$ cat src/rtl/bmf_latent_decoder.sv
`default_nettype none
// ============================================================================
//  Module   : bmf_latent_decoder
//  Purpose  : Streaming decompressor for BMF-partitioned approximate blocks.
//             Rebuilds an N-bit word from a K-bit latent vector by combining
//             the selected rows of a runtime-programmable basis matrix H,
//             using OR (Boolean) or XOR (GF(2)) as the combining operator.
//             Latent words pass through a DEPTH-word FIFO, then a registered
//             output stage. Both sides use valid/ready handshakes.
//  Ports    : clk, rst        clock (rising edge), async active-high reset
//             mode_i          0 = OR combine, 1 = XOR combine
//             cfg_we_i        basis row write strobe
//             cfg_row_i       basis row index (rows >= K ignored)
//             cfg_data_i      basis row contents
//             cfg_ready_o     basis write accepted (pipeline idle)
//             in_valid_i      latent word valid
//             in_ready_o      FIFO not full
//             in_k_i          latent word, bit i selects row H[i]
//             out_valid_o     output word valid
//             out_ready_i     downstream accepts output
//             out_po_o        reconstructed word
//             out_cnt_o       completed output transfers, saturating
//                             (present only with BMF_DEC_CNT_EN defined)
//  Options  : BMF_DEC_CNT_EN  adds the out_cnt_o transfer counter
//  Revision : 1.0  initial release
// ============================================================================
module bmf_latent_decoder #(
   parameter  int K     = 6,
   parameter  int N     = 8,
   parameter  int DEPTH = 4,
   localparam int ROW_W = (K > 1) ? $clog2(K) : 1
) (
   input  logic             clk,
   input  logic             rst,
   input  logic             mode_i,
   input  logic             cfg_we_i,
   input  logic [ROW_W-1:0] cfg_row_i,
   input  logic [N-1:0]     cfg_data_i,
   output logic             cfg_ready_o,
   input  logic             in_valid_i,
   output logic             in_ready_o,
   input  logic [K-1:0]     in_k_i,
   output logic             out_valid_o,
   input  logic             out_ready_i,
   output logic [N-1:0]     out_po_o
`ifdef BMF_DEC_CNT_EN
   ,
   output logic [15:0]      out_cnt_o
`endif
);

   localparam int          AW      = $clog2(DEPTH);
   localparam logic [AW:0] PTR_ONE = {{AW{1'b0}}, 1'b1};

   logic [N-1:0] h_q        [K];
   logic [K-1:0] fifo_mem_q [DEPTH];
   logic [AW:0]  wr_ptr_q;
   logic [AW:0]  rd_ptr_q;

   logic         fifo_empty;
   logic         fifo_full;
   logic         push;
   logic         pop;
   logic         cfg_wr;
   logic [K-1:0] head_k;
   logic [N-1:0] dec_word;

   logic         out_valid_q;
   logic         out_valid_d;
   logic [N-1:0] out_po_q;
   logic [N-1:0] out_po_d;

   // Pointers carry one extra wrap bit: equal means empty, equal index with
   // differing wrap bit means full.
   assign fifo_empty = (wr_ptr_q == rd_ptr_q);
   assign fifo_full  = (wr_ptr_q[AW] != rd_ptr_q[AW]) &&
                       (wr_ptr_q[AW-1:0] == rd_ptr_q[AW-1:0]);

   assign in_ready_o = ~fifo_full;
   assign push       = in_valid_i & ~fifo_full;
   // Output stage refills whenever it is empty or being drained this cycle.
   assign pop        = ~fifo_empty & (~out_valid_q | out_ready_i);

   // Basis writes only when nothing is in flight and nothing is arriving, so
   // every word is decoded against a single consistent H.
   assign cfg_ready_o = fifo_empty & ~out_valid_q & ~in_valid_i;
   assign cfg_wr      = cfg_we_i & cfg_ready_o;

   assign head_k = fifo_mem_q[rd_ptr_q[AW-1:0]];

   always_comb begin
      dec_word = '0;
      for (int i = 0; i < K; i++) begin
         if (head_k[i]) begin
            dec_word = mode_i ? (dec_word ^ h_q[i]) : (dec_word | h_q[i]);
         end
      end
   end

   always_comb begin
      out_valid_d = out_valid_q;
      out_po_d    = out_po_q;
      if (pop) begin
         out_valid_d = 1'b1;
         out_po_d    = dec_word;
      end else if (out_ready_i) begin
         out_valid_d = 1'b0;
      end
   end

   // FIFO storage needs no reset; the pointers define what is valid.
   always_ff @(posedge clk) begin
      if (push) begin
         fifo_mem_q[wr_ptr_q[AW-1:0]] <= in_k_i;
      end
   end

   always_ff @(posedge clk or posedge rst) begin
      if (rst) begin
         wr_ptr_q    <= '0;
         rd_ptr_q    <= '0;
         out_valid_q <= 1'b0;
         out_po_q    <= '0;
      end else begin
         if (push) begin
            wr_ptr_q <= wr_ptr_q + PTR_ONE;
         end
         if (pop) begin
            rd_ptr_q <= rd_ptr_q + PTR_ONE;
         end
         out_valid_q <= out_valid_d;
         out_po_q    <= out_po_d;
      end
   end

   // Row match by explicit compare so out-of-range indices write nothing.
   always_ff @(posedge clk or posedge rst) begin
      if (rst) begin
         for (int i = 0; i < K; i++) begin
            h_q[i] <= '0;
         end
      end else begin
         for (int i = 0; i < K; i++) begin
            if (cfg_wr && (cfg_row_i == ROW_W'(i))) begin
               h_q[i] <= cfg_data_i;
            end
         end
      end
   end

   assign out_valid_o = out_valid_q;
   assign out_po_o    = out_po_q;

`ifdef BMF_DEC_CNT_EN
   logic [15:0] cnt_q;

   always_ff @(posedge clk or posedge rst) begin
      if (rst) begin
         cnt_q <= '0;
      end else if (out_valid_q && out_ready_i && (cnt_q != 16'hFFFF)) begin
         cnt_q <= cnt_q + 16'd1;
      end
   end

   assign out_cnt_o = cnt_q;
`endif

endmodule
`default_nettype wire

$ cat config.mk
export PLATFORM = asap7
export DESIGN_NAME = bmf_latent_decoder
export DESIGN_NICKNAME = d
export VERILOG_FILES = /design/src/rtl/bmf_latent_decoder.sv
export SDC_FILE = /design/constraint.sdc
export NUM_CORES = 1
export LEC_CHECK = 0
export ABC_AREA = 1
export CELL_PAD_IN_SITES_DETAIL_PLACEMENT = 0
export CELL_PAD_IN_SITES_GLOBAL_PLACEMENT = 1
export CORE_UTILIZATION = 46
export CORNER = TC
export CTS_CLUSTER_SIZE = 12
export DETAILED_ROUTE_END_ITERATION = 8
export DONT_BUFFER_PORTS = 1
export PLACE_DENSITY_LB_ADDON = 0.3
export SLEW_MARGIN = 0
export SYNTH_ARGS = -nofsm -noshare
export SYNTH_HDL_FRONTEND = slang
export SYNTH_SLANG_ARGS = --single-unit
$ cat constraint.sdc
# times in ps, capacitances in fF
create_clock -name clk -period 290 [get_ports clk]
set_clock_uncertainty 5 [all_clocks]
set_input_delay 43.5 -clock clk [delete_from_list [all_inputs] [get_ports clk]]
set_output_delay 43.5 -clock clk [all_outputs]
set_load 0.5 [all_outputs]
==> results of run 1 <==
==> cell families after synthesis <==
group                     synth area share (%)
AOI/OAI and AO/OA                         27.4
and+or+nand+nor                           29.5
buffers and inverters                     7.19
xor gates and xnor gates                  1.63
other                                   0.0485
DFF                                       34.2
==> how the worst max path moves through the flow <==
stage	slack (ps)	startpoint	endpoint	depth (start not counted)
floorplan	-30	rd_ptr_q[0]	out_po_o[7]	12
global placement	-58	rd_ptr_q[0]	h_q[8]	9
CTS	-46	rd_ptr_q[0]	out_po_o[3]	12
global route	-55	rd_ptr_q[0]	out_po_o[7]	13
detailed placement	-67	rd_ptr_q[0]	h_q[15]	9
finish	-45	rd_ptr_q[0]	out_po_o[3]	12
==> through the flow <==
stage | worst slack, ps | setup TNS, ps | util, %
3_3_place_gp | -57.6 | -3209 | 53.0
6_report | -45.2 | -2598 | 56.8
3_5_place_dp | -67.4 | -3718 | 53.0
2_1_floorplan | -29.7 | -1142 | -
4_1_cts | -46.4 | -2582 | 56.4
5_1_grt | -54.6 | -3341 | 56.8
==> repair_timing <==
| action | CTS | global route |
|---|---|---|
| gates cloned | 7 | 0 |
| hold buffers | 26 | 0 |
| gates resized for setup | 34 | 2 |
| setup buffers | 11 | 6 |
| endpoints found under the hold margin | 75 | 0 |
| endpoints found under the setup margin | 87 | 85 |
| pin swaps | 26 | 25 |
==> final cells by class <==
cell class                 count  area share, %
multi-input combinational    517           50.1
sequential                    87           28.3
timing repair buffer         124           11.3
inverter                      79           3.44
tap                          102           2.73
tie                           63           2.53
clock buffer                  12           1.08
clock inverter                 4          0.268
timing repair inverter         3          0.228
==> registers in the layout, indices dropped and copies added, names as in the netlist <==
register / count
fifo_mem_q: 24
h_q: 48
out_po_o: 8
out_valid_o: 1
rd_ptr_q: 3
wr_ptr_q: 3
==> tightest hold or removal path: cells and delay by family <==
kind | cells | cell delay [ps]
AND/OR/NAND/NOR | 3 | 51
==> placed cells by master, fill, tap and decap left out, types with 2 or more instances in the layout <==
cell	instances
AND2x2	16
AND2x4	3
AND3x1	2
AO21x1	63
AOI21x1	47
BUFx2	28
BUFx3	69
BUFx4	9
BUFx6f	28
DFFASRHQNx1	63
DFFHQNx1	24
INVx1	71
INVx2	5
INVx3	5
INVx4	2
INVx5	2
NAND2x1	90
NAND2x2	31
NAND3x1	3
NOR2x1	71
NOR2x2	18
NOR3x1	5
OAI21x1	117
OR2x2	6
OR3x1	32
TIEHIx1	63
XNOR2x2	3
XOR2x1	2
XOR2x2	4
==> power breakdown <==
part / internal [mW] / switching (mW)
sequential: 0.514 / 0.0974
clock: 0.0746 / 0.124
combinational: 0.865 / 1.02
total: 1.45 / 1.25
==> routing by layer <==
layer	wire, um	share of wire, %
M6	0	0
M2	789	41
M4	147	7.6
M7	0	0
M3	973	50
M5	34	1.7
==> impl_metrics.env, run 1 <==
export IMPL_grt_pass1_wl_um=3100
export IMPL_rr_endpoint="out_po_o[3]"
export IMPL_clk_pin_slew_ps=28
export IMPL_multi_input_area_sq_um=54.6
export IMPL_rsz0062_at_grt="yes"
export IMPL_port_buffers=0
export IMPL_clock_sinks=87
export IMPL_min_path_cells=3
export IMPL_crit_slowest_cell="DFFASRHQNx1"
export IMPL_start_kind="flop"
export IMPL_track_usage_pct=9.40
export IMPL_cp_required_ps=332
export IMPL_nNetsFinal=907
export IMPL_rows=51
export IMPL_hold_ws_ps=5.46
export IMPL_overflow=0
export IMPL_violations="negative setup slack"
export IMPL_place_gp_congestion=0.592
export IMPL_min_path_type="in -> reg"
export IMPL_wl_per_cell_um=1.96
export IMPL_cts_root_buf="BUFx4"
export IMPL_crit_fanout=8
export IMPL_finalHoldViolCount=0
export IMPL_post_place_cells=925
export IMPL_synthArstFlopShare_pct=72.4
export IMPL_ys_ff_latch=87
export IMPL_crit_top_cell="OAI21x1"
export IMPL_syn_inst=705
export IMPL_seq_area_frac_synth_pct=34.2
export IMPL_crit_chain="BUFx6f -> BUFx6f -> NAND2x2 -> AOI21x1 -> BUFx3 -> OAI21x1 -> NAND2x1 -> AND2x2 -> NOR2x2 -> OAI21x1 -> NAND2x1 -> OAI21x1"
export IMPL_yosysTopAreaCellShare_pct=26.5
export IMPL_globalRoutem2Util_pct=22.9
export IMPL_p_total_mw=2.70
export IMPL_slew_violations=0
export IMPL_holdPathEnd="h_q[6]"
export IMPL_critPathTopFamily="buffers and inverters"
export IMPL_r2r_start="rd_ptr_q[0]"
export IMPL_worst_setup_path_end_kind="flop"
export IMPL_io_pins=34
export IMPL_drt_initial_drc_count=131
export IMPL_routed_wl_um=1950
export IMPL_ys_types=33
export IMPL_min_from="cfg_row_i[2]"
export IMPL_yosysMostFrequentCell="OAI21x1"
export IMPL_synthesis_area_sq_um=90.2
export IMPL_yosys_warnings=1
export IMPL_coreArea_sq_um=192
export IMPL_p_per_area_nw_per_um2=24800
export IMPL_synthTopCellsByCount="117 x OAI21x1, 92 x NAND2x1, 88 x NOR2x1"
export IMPL_final_setup_worst_slack_ps=-45.2
export IMPL_cts_tree="done"
export IMPL_fill_cells=1030
export IMPL_ff_latch_area_sq_um=30.9
export IMPL_synth_top_area_cell="DFFASRHQNx1"
export IMPL_final_setup_viol_count=85
export IMPL_slew_headroom_pct=65.0
export IMPL_gr_max_usage_layer="M2"
export IMPL_num_antenna_cells=0
export IMPL_grt_max_degree=41
export IMPL_ys_flop_type="DFFASRHQNx1"
export IMPL_worstSkewPairLatency_ps=66
export IMPL_placed_cell_area_sq_um=102
export IMPL_die_y_um=16.0
export IMPL_fmax_mhz=2980
export IMPL_route_detailed_drc=0
export IMPL_final_area_sq_um=109
export IMPL_cp_data_arrival_time_ps=378
export IMPL_htreeDepth=3
export IMPL_period_minus_slack_ps=335
export IMPL_cts_max_path_buffers=2
export IMPL_path_buf_inv=3
export IMPL_r2r_cells=12
export IMPL_grt_pass1_vias=6099
export IMPL_leakage_nw=89.5
export IMPL_path_class="reg -> reg"
export IMPL_first_pass_iters=4
export IMPL_fin_cells=991
export IMPL_slowest_delay_ps=71
export IMPL_synth_area_top_cells="DFFASRHQNx1 26%, OAI21x1 15%, NAND2x1 8.9%, NOR2x1 8.5%, DFFHQNx1 7.8%"
export IMPL_avgViaCountPerCell=6.66
export IMPL_status="complete, but fails checks"
export IMPL_ant_nets=0
export IMPL_r2r_slack_ps=-45
export IMPL_vias=6596
export IMPL_postSynthAreaPerCell_sq_um=0.128
export IMPL_cts_made_buffers=9
export IMPL_die_area_sq_um=256
export IMPL_syn_to_final_growth_pct=20.7
export IMPL_fin_crit_sh_pct=116
export IMPL_start_util_pct=47.0
export IMPL_gr_usage_m4_pct=2.01
export IMPL_m3_usage_pct=18.8
export IMPL_drive_above_1_share_pct=26.4
export IMPL_ir_drop_v=0.00594
export IMPL_die_w_um=16.0
export IMPL_worst_pin_slew_ps=112
export IMPL_dp_hpwl_um=1520
export IMPL_cap_violations=0
(Power assumes the default switching activity.)
==> run 2: changes to the inputs <==
--- a/config.mk
+++ b/config.mk
@@ -8,12 +8,13 @@
 export ABC_AREA = 1
 export CELL_PAD_IN_SITES_DETAIL_PLACEMENT = 0
 export CELL_PAD_IN_SITES_GLOBAL_PLACEMENT = 1
-export CORE_UTILIZATION = 46
+export CORE_UTILIZATION = 55
 export CORNER = TC
 export CTS_CLUSTER_SIZE = 12
 export DETAILED_ROUTE_END_ITERATION = 8
 export DONT_BUFFER_PORTS = 1
 export PLACE_DENSITY_LB_ADDON = 0.3
+export RECOVER_POWER = 25
 export SLEW_MARGIN = 0
 export SYNTH_ARGS = -nofsm -noshare
 export SYNTH_HDL_FRONTEND = slang
==> constraint.sdc (replaced) <==
# times in ps, capacitances in fF
create_clock -name clk -period 410 [get_ports clk]
set_clock_uncertainty 5 [all_clocks]
set_input_delay 61.5 -clock clk [delete_from_list [all_inputs] [get_ports clk]]
set_output_delay 61.5 -clock clk [all_outputs]
set_load 0.5 [all_outputs]
==> impl_metrics.env, run 2 (synthesis results as in run 1) <==
export IMPL_p_switching_mw=0.792
export IMPL_min_path_type="in -> reg"
export IMPL_clk_pin_slew_ps=26
export IMPL_htreeDepth=3
export IMPL_io_pins=34
export IMPL_power_frac_seq_pct=26.5
export IMPL_combPwrFrac_pct=64.0
export IMPL_overflow=0
export IMPL_p_clk_share_pct=9.4
export IMPL_grt_pass1_wl_um=2830
export IMPL_path_class="reg -> reg"
export IMPL_clock_sinks=87
export IMPL_worst_pin_slew_ps=410
export IMPL_slew_violations=49
export IMPL_route_detailed_drc=0
export IMPL_place_gp_congestion=0.571
export IMPL_slew_headroom_pct=-28.2
export IMPL_cp_data_arrival_time_ps=409
export IMPL_nNetsFinal=793
export IMPL_ff_latch_area_sq_um=30.9
export IMPL_multi_input_area_sq_um=52.8
export IMPL_violations="max-slew violations"
export IMPL_syn_to_final_growth_pct=6.35
export IMPL_setup_tns_ps=0
export IMPL_worstSkewPairLatency_ps=66
export IMPL_wl_per_cell_um=2.04
export IMPL_cap_violations=0
export IMPL_crit_fanout=25
export IMPL_p_int_mw=0.841
export IMPL_rows=47
export IMPL_final_setup_worst_slack_ps=42.3
export IMPL_cts_setup_buffers=0
export IMPL_p_total_mw=1.63
export IMPL_fmax_mhz=2720
export IMPL_final_cell_mix="117 x OAI21x1, 92 x NAND2x1, 88 x NOR2x1, 73 x INVx1"
export IMPL_coreArea_sq_um=162
export IMPL_rsz0062_at_grt="no"
export IMPL_port_buffers=0
export IMPL_start_util_pct=55.8
export IMPL_cts_max_path_buffers=2
export IMPL_cts_tree="done"
export IMPL_cts_made_buffers=9
export IMPL_fin_crit_sh_pct=89.7
export IMPL_avgViaCountPerCell=7.00
export IMPL_final_setup_viol_count=0
export IMPL_worst_setup_path_end_kind="flop"
export IMPL_regMostFlops="h_q"
export IMPL_die_area_sq_um=219
export IMPL_grt_pass1_vias=5471
export IMPL_grt_max_degree=49
export IMPL_leakage_nw=70.5
export IMPL_die_y_um=14.8
export IMPL_drive_above_1_share_pct=12.9
export IMPL_final_area_sq_um=96.0
export IMPL_finalHoldViolCount=0
export IMPL_status="complete, but fails checks"
export IMPL_cp_required_ps=452
export IMPL_p_sw_share_pct=48.5
export IMPL_period_minus_slack_ps=368
export IMPL_routed_wl_um=1780
export IMPL_dp_hpwl_um=1420
export IMPL_largest_reg_flops=48
export IMPL_num_antenna_cells=0
export IMPL_first_pass_iters=4
export IMPL_final_common_cell="OAI21x1"
export IMPL_start_kind="flop"
export IMPL_die_w_um=14.8
export IMPL_ir_drop_v=0.00581
export IMPL_pre_cts_slack_ps=46.9
export IMPL_cts_root_buf="BUFx4"
export IMPL_drt_initial_drc_count=123
export IMPL_vias=6079
export IMPL_track_usage_pct=10.4
export IMPL_placed_cell_area_sq_um=93.7
export IMPL_fill_cells=905
export IMPL_p_per_area_nw_per_um2=17000
export IMPL_ant_nets=0
[run 2: through the flow]
step	util [%]	std cells	hold slack [ps]
finish	59.3	869	6.60
global route	59.3	869	6.75
CTS	59.3	869	7.07
detailed placement	58.0	846	62.6
global placement	58.0	846	62.6
floorplan	-	767	59.1
[run 2: layer usage]
metal,global-route usage (%),routed length [um],share of wire (%),vias to the layer above
M4,2.37,166,9.4,36
M1,-,-,-,2350
M2,26.8,713,40,3401
M5,2.26,39,2.2,0
M6,0,0,0,0
M7,0,0,0,-
M3,19.7,856,48,292
[run 2: worst paths after layout]
path / from / to / slack (ps) / depth (start not counted)
setup reg to reg: rd_ptr_q[0] / h_q[4] / 42 / 9
hold reg to reg: h_q[19] / h_q[19] / 62 / 3
min in group asynchronous: rst / h_q[6] / 79 / 1
max in group asynchronous: rst / out_po_o[2] / 170 / 2
hold / removal: mode_i / out_po_o[0] / 7 / 3
setup / recovery: rd_ptr_q[0] / h_q[4] / 42 / 9
[run 2: timing repair]
| action | in CTS | in global routing |
|---|---|---|
| hold endpoints to repair | 32 | 0 |
| resized for setup | 0 | 0 |
| endpoints found under the setup margin | 0 | 0 |
| hold buffers | 7 | 0 |
[run 2: cell type report]
type | instances | area share (%)
multi-input combinational | 513 | 55.0
tap | 94 | 2.86
timing repair buffer | 17 | 1.50
inverter | 79 | 3.75
sequential | 87 | 32.2
clock buffer | 14 | 1.61
tie | 63 | 2.87
clock inverter | 2 | 0.182
[run 2: critical path, stage by stage (launching register included)]
cell and delay [ps]:
DFFASRHQNx1 63, BUFx6f 36, XOR2x1 38, NOR2x2 17
AND2x4 23, AND4x2 28, NAND2x2 41, INVx3 35
AO21x1 37, NAND2x2 12
[run 2: power by group through the flow]
stage / registers, mW / logic (mW) / clock network (mW)
4_1_cts: 0.433 / 1.05 / 0.155
2_1_floorplan: 0.430 / 0.980 / 0
5_1_grt: 0.439 / 1.10 / 0.162
3_3_place_gp: 0.442 / 1.03 / 0
3_5_place_dp: 0.442 / 1.05 / 0
6_report: 0.433 / 1.05 / 0.154
